==> src/rtl/scc_dac_out.sv <==
// scc_dac_out: output stage after the SCC channel mixer.
// Holds the mixed sample between strobes, applies a click-free mute fade
// (gain 0..256), exposes the post-gain level, and drives a first-order
// delta-sigma 1-bit stream for an external RC filter.
// Optional build macro: SCC_DAC_DITHER_EN adds a 16-bit Galois LFSR whose
// two low bits dither the modulator input.
//
// state    | meaning
// ---------+------------------------------------------------
// SILENT   | gain held at 0, waiting for mute=0
// FADE_IN  | gain steps +1 every 2^RAMP_SHIFT clocks
// PLAY     | gain held at 256, waiting for mute=1
// FADE_OUT | gain steps -1 every 2^RAMP_SHIFT clocks
module scc_dac_out #(
  parameter int RAMP_SHIFT = 4
) (
  input  logic        clk,
  input  logic        reset,
  input  logic [10:0] sample_in,
  input  logic        sample_valid,
  input  logic        mute,
  output logic [10:0] level_out,
  output logic        ramp_busy,
  output logic        dac_out
);

  typedef enum logic [1:0] {
    SILENT   = 2'd0,
    FADE_IN  = 2'd1,
    PLAY     = 2'd2,
    FADE_OUT = 2'd3
  } state_t;

  localparam logic [8:0] PRESC_TC  = 9'((1 << RAMP_SHIFT) - 1);
  localparam logic [8:0] GAIN_FULL = 9'd256;

  state_t             r_state, w_state_nxt;
  logic [8:0]         r_gain, w_gain_nxt;
  logic [8:0]         r_presc, w_presc_nxt;
  logic               r_busy, w_busy_nxt;
  logic               w_step;
  logic signed [10:0] r_hold;
  logic signed [10:0] r_level;
  logic signed [20:0] w_prod;
  logic               w_unused_bits;
  logic [10:0]        w_u;
  logic [10:0]        r_acc;
  logic [11:0]        w_sum;
  logic               r_dac;

  // Sample hold register: last strobe wins, strobes ignored during reset.
  always_ff @(posedge clk) begin
    if (reset)             r_hold <= '0;
    else if (sample_valid) r_hold <= sample_in;
  end

  assign w_step = (r_presc == PRESC_TC);

  // Ramp FSM next-state, gain and prescaler; any state change clears the prescaler.
  always_comb begin
    w_state_nxt = r_state;
    w_gain_nxt  = r_gain;
    w_presc_nxt = '0;
    case (r_state)
      SILENT: begin
        if (!mute) w_state_nxt = FADE_IN;
      end
      FADE_IN: begin
        if (mute) begin
          w_state_nxt = FADE_OUT;
        end else if (r_gain == GAIN_FULL) begin
          // Re-entered from FADE_OUT before any step: already at full level.
          w_state_nxt = PLAY;
        end else if (w_step) begin
          w_gain_nxt = r_gain + 9'd1;
          if (r_gain == GAIN_FULL - 9'd1) w_state_nxt = PLAY;
        end else begin
          w_presc_nxt = r_presc + 9'd1;
        end
      end
      PLAY: begin
        if (mute) w_state_nxt = FADE_OUT;
      end
      FADE_OUT: begin
        if (!mute) begin
          w_state_nxt = FADE_IN;
        end else if (r_gain == 9'd0) begin
          // Re-entered from FADE_IN before any step: already silent.
          w_state_nxt = SILENT;
        end else if (w_step) begin
          w_gain_nxt = r_gain - 9'd1;
          if (r_gain == 9'd1) w_state_nxt = SILENT;
        end else begin
          w_presc_nxt = r_presc + 9'd1;
        end
      end
      default: w_state_nxt = SILENT;
    endcase
    w_busy_nxt = (w_state_nxt == FADE_IN) || (w_state_nxt == FADE_OUT);
  end

  // Ramp FSM state, gain, prescaler and busy flag registers.
  always_ff @(posedge clk) begin
    if (reset) begin
      r_state <= SILENT;
      r_gain  <= '0;
      r_presc <= '0;
      r_busy  <= 1'b0;
    end else begin
      r_state <= w_state_nxt;
      r_gain  <= w_gain_nxt;
      r_presc <= w_presc_nxt;
      r_busy  <= w_busy_nxt;
    end
  end

  // |hold * gain / 256| never exceeds |hold|, so bits [18:8] carry the full result.
  assign w_prod        = r_hold * $signed({1'b0, r_gain});
  assign w_unused_bits = ^{w_prod[20:19], w_prod[7:0]};

  // Post-gain level register, arithmetic shift by 8 (floor).
  always_ff @(posedge clk) begin
    if (reset) r_level <= '0;
    else       r_level <= w_prod[18:8];
  end

  // Offset binary: level + 1024 is just the sign bit inverted.
  assign w_u = {~r_level[10], r_level[9:0]};

`ifdef SCC_DAC_DITHER_EN
  logic [15:0] r_lfsr;
  logic [11:0] w_ud;
  logic [10:0] w_uc;

  // Galois LFSR x^16+x^14+x^13+x^11, shifting right.
  always_ff @(posedge clk) begin
    if (reset) r_lfsr <= 16'hACE1;
    else       r_lfsr <= {1'b0, r_lfsr[15:1]} ^ (r_lfsr[0] ? 16'hB400 : 16'h0000);
  end

  // Clamp so the dithered input never exceeds one carry per clock.
  assign w_ud  = {1'b0, w_u} + {10'd0, r_lfsr[1:0]};
  assign w_uc  = w_ud[11] ? 11'h7FF : w_ud[10:0];
  assign w_sum = {1'b0, r_acc} + {1'b0, w_uc};
`else
  assign w_sum = {1'b0, r_acc} + {1'b0, w_u};
`endif

  // Delta-sigma accumulator; the carry is the 1-bit output.
  always_ff @(posedge clk) begin
    if (reset) begin
      r_acc <= '0;
      r_dac <= 1'b0;
    end else begin
      r_acc <= w_sum[10:0];
      r_dac <= w_sum[11];
    end
  end

  assign level_out = r_level;
  assign ramp_busy = r_busy;
  assign dac_out   = r_dac;

endmodule

==> config.mk <==
export PLATFORM = asap7
export DESIGN_NAME = scc_dac_out
export DESIGN_NICKNAME = d
export VERILOG_FILES = /design/src/rtl/scc_dac_out.sv
export SDC_FILE = /design/constraint.sdc
export NUM_CORES = 1
export LEC_CHECK = 0
export ABC_CLOCK_PERIOD_IN_PS = 620
export CAP_MARGIN = 15
export CORE_MARGIN = 1.2
export CORE_UTILIZATION = 45
export CORNER = BC
export CTS_CLUSTER_SIZE = 16
export DETAILED_ROUTE_END_ITERATION = 10
export DONT_BUFFER_PORTS = 1
export MAX_ROUTING_LAYER = M5
export PLACE_DENSITY = 0.58
export SLEW_MARGIN = 15
export SYNTH_ARGS = -nofsm -noshare
export SYNTH_HDL_FRONTEND = slang
export SYNTH_SLANG_ARGS = --single-unit
==> constraint.sdc <==
# times in ps, capacitances in fF
create_clock -name clk -period 620 [get_ports clk]
set_input_delay 62 -clock clk [delete_from_list [all_inputs] [get_ports clk]]
set_output_delay 62 -clock clk [all_outputs]
set_load 0.5 [all_outputs]
# ---- Word level (Yosys, flattened, before mapping)
# Cells that the tools add are included.
dict set report classes {
  eq_ne 15
  order_cmp 0
  n_mux 24
  div 0
  n_mul 1
  n_shift 0
  n_reduce_logical 5
  add_sub_neg 4
  bitwise 1
}
# cell count
set op_table {}
lappend op_table {{9-bit 2-to-1 mux} 11}
lappend op_table {{9-bit case mux with 2 select lines} 2}
lappend op_table {{2-bit 2-to-1 mux} 10}
lappend op_table {{11-bit by 10-bit multiplier with 19-bit output} 1}
lappend op_table {{9-bit by 1-bit adder with 9-bit output, second input constant} 2}
lappend op_table {{11-bit by 11-bit adder with 12-bit output} 1}
lappend op_table {{2-bit != test, second input constant} 6}
lappend op_table {{9-bit by 1-bit equality test with 1-bit output, second input constant} 1}
lappend op_table {{9-bit by 4-bit equality test with 1-bit output, second input constant} 1}
lappend op_table {{9-bit by 8-bit equality test with 1-bit output, second input constant} 1}
lappend op_table {{9-bit equality test, second input constant} 1}
lappend op_table {{9-bit logical NOT} 1}
lappend op_table {{9-bit by 1-bit subtractor with 9-bit output, second input constant} 1}
lappend op_table {{2-bit case mux with 4 select lines} 1}
lappend op_table {{7-bit AND reduction} 1}
lappend op_table {{2-bit equality test, second input constant} 3}
lappend op_table {{2-bit by 1-bit equality test with 1-bit output, second input constant} 2}
lappend op_table {{2-bit logical NOT} 1}
lappend op_table {{2-bit nonzero test} 1}
lappend op_table {{1-bit logical OR} 1}
lappend op_table {{1-bit inverter} 1}
dict set report word_totals {
  latch_bits 0
  rom_bits 0
  memories 0
  inputBits 15
  regBits 55
  out_inout_bits 13
  ram_bits 0
  elab_cells 58
}

# ---- Longest topological paths before layout
# Gate-level depths: netlist (run 1).
dict set report logic_depth {
  depth_word 8
  ltp_mapped 21
}

# ---- Worst setup path before layout (run 1)
# No wires, ideal clock.
dict set report synth_timing {
  path_type {register to register}
  start {register r_gain[1]}
  end {register r_level[10], in the netlist level_out[10]}
  arrival_time_ps 516.7
  slack_ps 88.2
  period_less_slack_ps 531.8
  t_required_ps 604.9
  stages_incl_launch_ff 21
  path_cell_list {DFFHQNx1 BUFx2 BUFx2 NOR2x1 INVx1 FAx1 FAx1 INVx1 FAx1 INVx1 FAx1 INVx1 FAx1 XOR2x2 AND2x2 INVx1 OR2x2 AO221x1 AO21x1 AOI21x1 OA21x2}
}
dict set report synth_via {
  elab_chain_len 1
}
# element line_no
set synth_rtl {}
lappend synth_rtl {{start, declared} 38} ;# logic [8:0] r_gain, w_gain_nxt;
lappend synth_rtl {{start signal, assigned} 111} ;# r_gain <= w_gain_nxt;
lappend synth_rtl {{11-bit by 10-bit multiplier with 19-bit output} 118} ;# assign w_prod = r_hold * $signed({1'b0, r_gain});
lappend synth_rtl {{end signal, assigned} 124} ;# else r_level <= w_prod[18:8];
lappend synth_rtl {{end, declared} 43} ;# logic signed [10:0] r_level;
# No other way between the ends.
# A chain may end at the register's enable or synchronous reset.

# ---- Worst setup path after layout (run 1)
dict set report layout_timing {
  start {register r_gain[5]}
  end {register r_level[10], in the netlist level_out[10]}
}
# Same word-level chain as after synthesis.

==> results of run 1 <==
[through the flow]
step	std cells	util [%]	hold WS (ps)	instance area (µm²)
after CTS	848	47.19	6.469	91.24
final	848	47.19	9.379	91.24
after global placement	841	46.75	45.14	90.38
after floorplan	770	-	44.28	89.77
after global routing	848	47.19	7.049	91.24
after detailed placement	841	46.75	46.23	90.38
[cells by family after synthesis]
kind of cell / Yosys count / synth area share [%]
AOI/OAI and AO/OA: 101 / 12.68
xor gates and xnor gates: 74 / 13.22
adders and majority gates: 98 / 20.01
buffers and inverters: 186 / 10.67
DFF: 54 / 17.54
and+or+nand+nor: 257 / 25.87
[sequential cells by signal, indices dropped and copies added, names as in the netlist]
signal     count
r_presc        9
level_out     11
r_hold        11
ramp_busy      1
dac_out        1
r_acc         11
r_gain         9
r_state        1
[cell type report]
type / instances / area, µm²
Multi-Input combinational cell: 530 / 64.44
Sequential cell: 54 / 15.75
Timing Repair Buffer: 10 / 0.8748
Clock buffer: 6 / 0.7436
Tap cell: 102 / 2.974
Clock inverter: 1 / 0.1166
Fill cell: 994 / 102.1
Inverter: 145 / 6.342
[power by group]
| group | internal (mW) | leakage, nW | total (mW) | switching [mW] |
|---|---|---|---|---|
| clock network | 0.0321 | 0.707 | 0.0773 | 0.0452 |
| registers | 0.134 | 8.84 | 0.144 | 0.0102 |
| logic | 0.00925 | 56.0 | 0.0195 | 0.0102 |
[cells in the mapped netlist, drive strengths merged]
cell type,count
OA22,1
AO22,3
INV,145
NAND3,5
XNOR2,52
DFFHQN,54
AO32,3
OR3,15
AO21,31
AND2,41
OA21,18
NOR3,1
AO211,2
AOI22,2
AOI21,11
NAND2,29
OR2,36
NOR2,95
AOI211,2
AO221,4
AND3,18
OA222,1
OAI21,7
BUF,41
AO31,1
FA,70
AND5,2
AND4,6
MAJ,28
OR4,8
OA211,15
OR5,1
XOR2,22
[per-layer routing]
| layer | wire length [µm] | part of all wire (%) |
|---|---|---|
| M7 | 0 | 0 |
| M6 | 0 | 0 |
| M5 | 23 | 1.5 |
| M4 | 83 | 5.4 |
| M3 | 800 | 52 |
| M2 | 637 | 41 |
[worst paths after layout]
kind	to
max	level_out[10]$_SDFF_PP0_
min	level_out[3]$_SDFF_PP0_
max reg2reg	level_out[10]$_SDFF_PP0_
min reg2reg	r_presc[2]$_SDFF_PP0_
==> out/results.md, run 1 <==
• 831 — net total in the final layout
• INVx1_ASAP7_75t_R, NOR2x1_ASAP7_75t_R, FAx1_ASAP7_75t_R — commonest cells after routing, fill and taps aside
• 74 ps — maximum single-stage delay on the critical path
• FAx1_ASAP7_75t_R — Critical Path Most Common Cell
• 17.54% — sequential area share after synthesis
• r_gain[5]$_SDFFE_PP0P_ — Setup crit start
• flop — endpoint kind of the worst setup timing path
• 0 — total of max-cap violations
• 23 ps — clock transition at the registers of the reported paths
• 1.821 µm — wire length per cell
• 5550 — number of vias in the routed layout
• 17.54% — area fraction of the dominant cell type after synthesis
• 577 ps — Data arrival, critical path
• 3.768 ps — setup skew after layout
• 181.7 ps — worst-margin pin slew
• 77.84 ps — DP Worst Slack
• INVx1_ASAP7_75t_R — most common cell after layout, fill and taps aside
• 2637 nW/µm² — power per unit of standard cell area
• 0 — Finish-stage setup viols
• 0 — antenna viol nets, final
• 81 ps — worst setup slack for register-to-register paths
• 770 — cells after synthesis
• 43.22% — Max transition margin
• 1.640% — layout overhead on the synthesized area
• 0 — cts repair resizes
• 9.529% — aggregate global-route resource usage
• 51 — number of rows in the core area
• 273.0 µm² — Die ar.
• 86.96% — final worst path period share
• no — RSZ-0062 raised after global routing
• 1.445% — M4 Use GR
• 0 — number of hold buffers added after cts
• 0 — count of final max-slew check failures
• 46 ps — Worst-Skew Late Latency
• DFFHQNx1_ASAP7_75t_R, FAx1_ASAP7_75t_R, XNOR2x2_ASAP7_75t_R, NOR2x1_ASAP7_75t_R, INVx1_ASAP7_75t_R — main area contributors after synthesis
• 1855 MHz — f_max
• 0 — setup bufs post-CTS
• adder cells — CP delay by family, top
• BUFx4_ASAP7_75t_R — clock root cell
• 6.545 — routed vias/inst
• 1 — worst hold stages
• 5 — sum of buffers and inverters on the critical path
• 855 — synthesized net count
• flop — Critical Path Start Type
• 1 — number of warnings printed during yosys synthesis
• flop to flop — category of the most critical setup path
• 1.266 mm — post-detail-place hpwl
• 36 — number of distinct library cells after synthesis
• 169 — Initial DRC Count
• 0 — number of antenna diodes
• reset — launch point of the worst hold path
• 37 — pin count of the biggest net entering global routing
• 18 — Crit. path cell count
• 16.52 µm — Die Ht
• DFFHQNx1_ASAP7_75t_R — library cell with the largest summed area after synthesis
• 0 ps — total negative slack
• 2 — Max clock buf depth
• 28 — IO Count
• finished, final reports clean — run status
• 5 — Num CTS Buffers
• 0.6394 — placer's final routability congestion estimate
• 2 — H-tree level count
• 0 — number of buffers added on ports
• DFFHQNx1_ASAP7_75t_R — slowest stage cell on the critical path
• BUFx3, NOR2x1, FAx1, INVx1, FAx1, INVx1, FAx1, INVx1, FAx1, INVx1, FAx1, XOR2x2, NAND2x1, OR2x2, AO221x1, AO21x1, AOI21x1, OA21x2 — cell-by-cell trace of the critical path
• 31.50% — share of layout cells above drive strength 1
• 11 — crit path max fanout
• 17.25% — grt M2 use
• 1.544 mm — routed wire length
• 2.611 mm — wire length of the first global-routing pass
• 16.52 µm — Die Wd
• 54 — post-synthesis sequential element count
• 0.2406 mW — power after layout
• 46.43% — Initial Util
• 0 — DRC Markers
• 0.1166 µm² — mean area per synthesized cell
• 65.51 nW — static power due to leakage
• r_gain[5]$_SDFFE_PP0P_ — RR Startpoint
• M2 — GRT Max-Usage Layer
• 5479 — number of global-route vias before repair
• 15.42% — M3 Usage GRT
• 54 — number of sinks driven by the clock tree
• 89.77 µm² — summed instance area of the synthesized netlist
• 193.3 µm² — placeable core area
• 658 ps — required time at the endpoint of the critical path
• 1307 µV — worst voltage drop across the vdd grid
• 0 — global route total overflow
• 4 — drt first pass iters
• done — CTS tree
• 0 — Hold Violations, Final
• 80.85 ps — worst setup slack after layout
• input pin to flop — type of the worst min-delay path
• 539.1 ps — fin crit period
• 18 — count of cells along the worst register-to-register path
No activity file was read; power rests on OpenSTA's default activity.
==> run 2, diff against run 1 <==
- ABC_AREA: unset -> 1
==> out/results.md, run 2 <==
• finished, final reports clean — run status
• 0 — setup bufs post-CTS, unchanged
• 0 — count of final max-slew check failures, unchanged
• 22.36% — share of layout cells above drive strength 1, -9.1 points
• 54 — number of sinks driven by the clock tree, unchanged
• 65.00 nW — static power due to leakage, -0.79%
• 25 — pin count of the biggest net entering global routing, -32%
• 16.90% — sequential area share after synthesis, -0.64 points
• 55.07% — Max transition margin, +12 points
• 47 ps — Worst-Skew Late Latency, about the same
• 7.673 ps — Final Hold Slack, -1.706 ps
• DFFHQNx1_ASAP7_75t_R — Main synth FF type
• 148 — Initial DRC Count, -12%
• 940.8 µV — worst voltage drop across the vdd grid, -28%
• 94.48 µm² — Layout Cell Area excl Fill, +3.5%
• 1.424% — layout overhead on the synthesized area
• 16.79 µm — Die Wd, +1.6%
• 1.766 µm — wire length per cell, -3.0%
• 0 — DRC Markers, unchanged
• 3.487 ps — setup skew after layout, -0.2814 ps
• 5675 — number of global-route vias before repair, +3.6%
• 0 — number of antenna diodes, unchanged
• 40 — number of distinct library cells after synthesis, +11%
• input pin to flop — type of the worst min-delay path
• 6.442 — routed vias/inst, -1.6%
• 143.8 ps — worst-margin pin slew, -37.93 ps
• 892 — instance count after placement with tap cells included, +6.1%
• 23 ps — clock transition at the registers of the reported paths, about the same
• 47.02% — fraction of the core area covered by cells at the end of the flow, -0.17 points
• 1897 MHz — f_max, +2.3%
• INVx1_ASAP7_75t_R, NOR2x1_ASAP7_75t_R, FAx1_ASAP7_75t_R — commonest cells after routing, fill and taps aside
• 0.6078 — placer's final routability congestion estimate, -4.9%
• 0 — number of buffers added on ports, unchanged
• 4 — drt first pass iters, unchanged
• 0% — post-synthesis async set-or-reset flop share, unchanged
• done — CTS tree
• 658 ps — required time at the endpoint of the critical path, about the same
• BUFx4_ASAP7_75t_R — clock root cell
• 0.1139 µm² — mean area per synthesized cell, -2.3%
• 527.0 ps — fin crit period, -12.11 ps
• flop to flop — category of the most critical setup path
• 93.15 µm² — summed instance area of the synthesized netlist, +3.8%
• INVx1_ASAP7_75t_R — most frequent cell after synthesis
• 1 — number of warnings printed during yosys synthesis, unchanged
• 93.43 µm² — DP Area, +3.4%
• 16.79 µm — Die Ht, +1.6%
• 15 — crit path max fanout, +4
• 0 ps — total negative slack, unchanged
• 2 — Max clock buf depth, unchanged
• 903 — synthesized net count, +5.6%
• 900 — Non-Filler Instances, +6.1%
• 87.83 ps — DP Worst Slack, +9.990 ps
• 565 ps — Data arrival, critical path, -12 ps
• 0 — number of hold buffers added after cts, unchanged
• 92.96 ps — worst setup slack after layout, +12.11 ps
• 0.2467 mW — power after layout, +2.5%
• 1101 — count of filler cells inserted in the layout, +11%
• 16.90% — area fraction of the dominant cell type after synthesis, -0.64 points
• 0 — global route total overflow, unchanged
• 52 — number of rows in the core area, +2.0%
• 0 — cts repair resizes, unchanged
• 281.8 µm² — Die ar., +3.2%
• 5798 — number of vias in the routed layout, +4.5%
• 2 — H-tree level count, unchanged
• 880 — net total in the final layout, +5.9%
• DFFHQNx1_ASAP7_75t_R, FAx1_ASAP7_75t_R, NOR2x1_ASAP7_75t_R, XOR2x2_ASAP7_75t_R, INVx1_ASAP7_75t_R — main area contributors after synthesis
• 28 — IO Count, unchanged
• 2.686 mm — wire length of the first global-routing pass, +2.9%
• 818 — cells after synthesis, +6.2%
• 5 — Num CTS Buffers, unchanged
• INVx1_ASAP7_75t_R — most common cell after layout, fill and taps aside
• 85.01% — final worst path period share, -2.0 points
• 0 — total of max-cap violations, unchanged
• INVx1_ASAP7_75t_R, NOR2x1_ASAP7_75t_R, FAx1_ASAP7_75t_R, DFFHQNx1_ASAP7_75t_R, XOR2x2_ASAP7_75t_R — top cells by instance count after synthesis
• flop — endpoint kind of the worst setup timing path
• 54 — post-synthesis sequential element count, unchanged
• 0 — Hold Violations, Final, unchanged
• 200.9 µm² — placeable core area, +3.9%
• no — RSZ-0062 raised after global routing
• 46.36% — Initial Util, -0.068 points
• 0 — antenna viol nets, final, unchanged
• flop — Critical Path Start Type
• 9.347% — aggregate global-route resource usage, -0.18 points
• DFFHQNx1_ASAP7_75t_R — library cell with the largest summed area after synthesis
• 1.324 mm — post-detail-place hpwl, +4.6%
• 1.589 mm — routed wire length, +2.9%
• 0 — Finish-stage setup viols, unchanged
• 2611 nW/µm² — power per unit of standard cell area, -1.0%
## run 2: cell types whose count changed in the layout (fill, tap and decap cells not counted), sizes merged, moves of 23 or more
cell,previous run,this run
NOR2,95,143
XNOR2,52,7
XOR2,22,62
OR2,36,1
INV,146,179
MAJ,28,5
## run 2: final timing paths
| path | start | to | slack [ps] | cells after the start |
|---|---|---|---|---|
| max | r_gain[3]$_SDFFE_PP0P_ | level_out[6]$_SDFF_PP0_ | 93 | 19 |
| min | reset | ramp_busy$_SDFF_PP0_ | 8 | 1 |
| max reg2reg | r_gain[3]$_SDFFE_PP0P_ | level_out[6]$_SDFF_PP0_ | 93 | 19 |
| min reg2reg | r_presc[0]$_SDFF_PP0_ | r_presc[0]$_SDFF_PP0_ | 45 | 1 |
## run 2: report_power, final
part	switching [mW]	internal, mW	total, mW
Clock	0.0436	0.0421	0.0858
Sequential	0.0104	0.133	0.143
Combinational	0.00914	0.00826	0.0175
## run 2: critical path, stage by stage (launching register included)
cell	delay (ps)
DFFHQNx1_ASAP7_75t_R	96
NOR2x2_ASAP7_75t_R	27
OR4x1_ASAP7_75t_R	38
NAND2x2_ASAP7_75t_R	19
INVx2_ASAP7_75t_R	17
FAx1_ASAP7_75t_R	32
INVx1_ASAP7_75t_R	15
FAx1_ASAP7_75t_R	31
INVx1_ASAP7_75t_R	13
FAx1_ASAP7_75t_R	30
INVx1_ASAP7_75t_R	13
FAx1_ASAP7_75t_R	49
XOR2x2_ASAP7_75t_R	41
AND2x2_ASAP7_75t_R	19
AND3x1_ASAP7_75t_R	18
INVx1_ASAP7_75t_R	10
NOR2x1_ASAP7_75t_R	10
NOR2x1_ASAP7_75t_R	11
XOR2x1_ASAP7_75t_R	21
NOR2x2_ASAP7_75t_R	7
## run 2: cell families (layout without fill, tap and decap cells)
kind of cell	Yosys count	in the layout	share of synthesized area, %
AND/OR/NAND/NOR	265	265	26.64
buffers and inverters	210	188	11.68
AO/OA/AOI/OAI	145	145	16.68
adder cells (fa/ha/maj)	75	75	16.04
XOR/XNOR	69	69	12.05
flip-flops	54	54	16.90
## run 2: final cells by class
class / instances / area (µm²) / share of cell area [%]
clock buffer: 7 / 0.9769 / 1.034
clock inverter: 1 / 0.07290 / 0.07716
inverter: 178 / 7.946 / 8.410
multi-input combinational: 554 / 66.53 / 70.42
sequential: 54 / 15.75 / 16.67
tap: 104 / 3.033 / 3.210
timing repair buffer: 2 / 0.1750 / 0.1852
## run 2: metal layers
metal	track usage, %	wire (µm)	vias up
M3	15.06	819	216
M2	16.77	637	3284
M6	-	0	0
M7	-	0	-
M1	-	-	2283
M4	1.760	113	15
M5	1.107	18	0
==> run 3, diff against run 2 <==
- ABC_AREA: 1 -> 0
- CORE_MARGIN: 1.2 -> unset
- CORE_UTILIZATION: 45 -> 65
- PLACE_DENSITY: 0.58 -> 0.8
==> out/results.md, run 3 (synthesis gave the netlist of run 1 again) <==
• 0 — antenna viol nets, final, unchanged
• 13.75 µm — Die Ht, -18%
• 5 — Num CTS Buffers, unchanged
• 1728 µV — worst voltage drop across the vdd grid, +84%
• 4 — drt first pass iters, unchanged
• 43 — number of rows in the core area, -17%
• 0 — number of buffers added on ports, unchanged
• 0 — setup bufs post-CTS, unchanged
• 583 ps — Data arrival, critical path, +18 ps
• 828 — net total in the final layout, -5.9%
• 89.65 µm² — DP Area, -4.0%
• input pin to flop — type of the worst min-delay path
• done — CTS tree
• 48 ps — Worst-Skew Late Latency, about the same
• flop — Critical Path Start Type
• 59.8% — relative contribution of sequential cells to total power, +1.6 points
• 0 — global route total overflow, unchanged
• flop to flop — category of the most critical setup path
• 0.1751 mW — internal power of the cells, -4.6%
• 2.527 mm — wire length of the first global-routing pass, -5.9%
• 87.80% — final worst path period share, +2.8 points
• INVx1_ASAP7_75t_R — most common cell after layout, fill and taps aside
• 1.187 mm — post-detail-place hpwl, -10%
• 7.5% — relative contribution of combinational cells to total power, +0.4 points
• 2 — H-tree level count, unchanged
• 12.92% — aggregate global-route resource usage, +3.6 points
• 136.0 µm² — placeable core area, -32%
• 1.458 mm — routed wire length, -8.2%
• 6.786 — routed vias/inst, +5.3%
• 66.58% — fraction of the core area covered by cells at the end of the flow, +20 points
• no — RSZ-0062 raised after global routing
• 0.5925 — placer's final routability congestion estimate, -2.5%
• 37 — pin count of the biggest net entering global routing, +48%
• 659 ps — required time at the endpoint of the critical path, about the same
• 1.757 µm — wire length per cell, -0.51%
• 0.9096% — layout overhead on the synthesized area
• 0 — total of max-cap violations, unchanged
• 170.7 ps — worst-margin pin slew, +26.97 ps
• 65.98% — Initial Util, +20 points
• 0 — count of final max-slew check failures, unchanged
• 5644 — number of global-route vias before repair, -0.55%
• 0 — Finish-stage setup viols, unchanged
• flop — endpoint kind of the worst setup timing path
• 2 — Max clock buf depth, unchanged
• 13.75 µm — Die Wd, -18%
• 9.314 ps — Final Hold Slack, +1.641 ps
• 54 — number of sinks driven by the clock tree, unchanged
• 0.2416 mW — power after layout, -2.1%
• 65.27 nW — static power due to leakage, +0.42%
• 207 — Initial DRC Count, +40%
• 90.59 µm² — Layout Cell Area excl Fill, -4.1%
• 23 ps — clock transition at the registers of the reported paths, about the same
• 28 — IO Count, unchanged
• 0 ps — total negative slack, unchanged
• BUFx4_ASAP7_75t_R — clock root cell
• 46.64% — Max transition margin, -8.4 points
• 2667 nW/µm² — power per unit of standard cell area, +2.1%
• finished, final reports clean — run status
• 5632 — number of vias in the routed layout, -2.9%
• 0 — DRC Markers, unchanged
• INVx1_ASAP7_75t_R, NOR2x1_ASAP7_75t_R, FAx1_ASAP7_75t_R — commonest cells after routing, fill and taps aside
• 32.8% — part of the total power dissipated in the clock network, -2.0 points
• 189.1 µm² — Die ar., -33%
• 0 — number of antenna diodes, unchanged
• 0.06641 mW — Sw Pwr, +5.2%
• 27.49% — net switching share of the total power, +1.9 points
• 544.3 ps — fin crit period, +17.30 ps
• 0 — Hold Violations, Final, unchanged
• 0 — number of hold buffers added after cts, unchanged
• 0 — cts repair resizes, unchanged
• 1837 MHz — f_max, -3.2%
• 31.32% — share of layout cells above drive strength 1, +9.0 points
• 4.431 ps — setup skew after layout, +0.9442 ps
• 18 — crit path max fanout, +3
[run 3: cell types whose count changed in the layout (fill, tap and decap cells not counted), moves of 13 or more]
cell / change
XNOR2x2_ASAP7_75t_R: +46
NOR2x1_ASAP7_75t_R: -41
OR2x2_ASAP7_75t_R: +35
XOR2x2_ASAP7_75t_R: -30
INVx1_ASAP7_75t_R: -24
MAJx2_ASAP7_75t_R: +23
AOI21x1_ASAP7_75t_R: -19
OR3x1_ASAP7_75t_R: +14
OA21x2_ASAP7_75t_R: -13
[run 3: worst max-delay path, stage by stage, from the launching register on]
cell and delay [ps]:
DFFHQNx1_ASAP7_75t_R 92, NOR2x1_ASAP7_75t_R 27, FAx1_ASAP7_75t_R 36, INVx1_ASAP7_75t_R 16
FAx1_ASAP7_75t_R 30, INVx1_ASAP7_75t_R 12, FAx1_ASAP7_75t_R 34, INVx1_ASAP7_75t_R 13
FAx1_ASAP7_75t_R 38, INVx1_ASAP7_75t_R 17, FAx1_ASAP7_75t_R 63, XOR2x2_ASAP7_75t_R 43
NAND2x1_ASAP7_75t_R 12, OR2x2_ASAP7_75t_R 19, AO221x1_ASAP7_75t_R 29, AO21x1_ASAP7_75t_R 23
AOI21x1_ASAP7_75t_R 9, OA21x2_ASAP7_75t_R 16
[run 3: final timing paths]
path	from	end	slack, ps	cells after the start
max	r_gain[5]$_SDFFE_PP0P_	level_out[10]$_SDFF_PP0_	76	17
min	reset	level_out[3]$_SDFF_PP0_	9	1
max reg2reg	r_gain[5]$_SDFFE_PP0P_	level_out[10]$_SDFF_PP0_	76	17
min reg2reg	r_presc[2]$_SDFF_PP0_	r_presc[2]$_SDFF_PP0_	48	2
[run 3: final cells by class]
cell class	instances	area, µm²
Multi-Input combinational cell	530	64.44
Inverter	145	6.342
Sequential cell	54	15.75
Clock inverter	2	0.1895
Clock buffer	6	0.7436
Tap cell	86	2.508
Fill cell	709	45.46
Timing Repair Buffer	7	0.6124
[run 3: metal layers]
metal  GRT usage (%)  wire length [µm]  vias up
M6                 -                 0        0
M4             2.268               126       16
M7                 -                 0        -
M1                 -                 -     2178
M5             1.586                17        0
M2             22.56               534     3171
M3             21.40               779      267
[run 3: power by group through the flow]
stage	registers (mW)	logic (mW)	clock network, mW
6_report	0.144	0.0180	0.0791
5_1_grt	0.145	0.0188	0.0848
4_1_cts	0.144	0.0181	0.0809
3_5_place_dp	0.150	0.0180	0
3_3_place_gp	0.149	0.0177	0
2_1_floorplan	0.140	0.0284	0
[run 3: per-stage QoR]
step / setup WS (ps) / cells
after floorplan: 88.20 / 770
after global placement: 83.67 / 822
after detailed placement: 74.60 / 822
after CTS: 77.46 / 830
after global routing: 53.43 / 830
final: 75.66 / 830
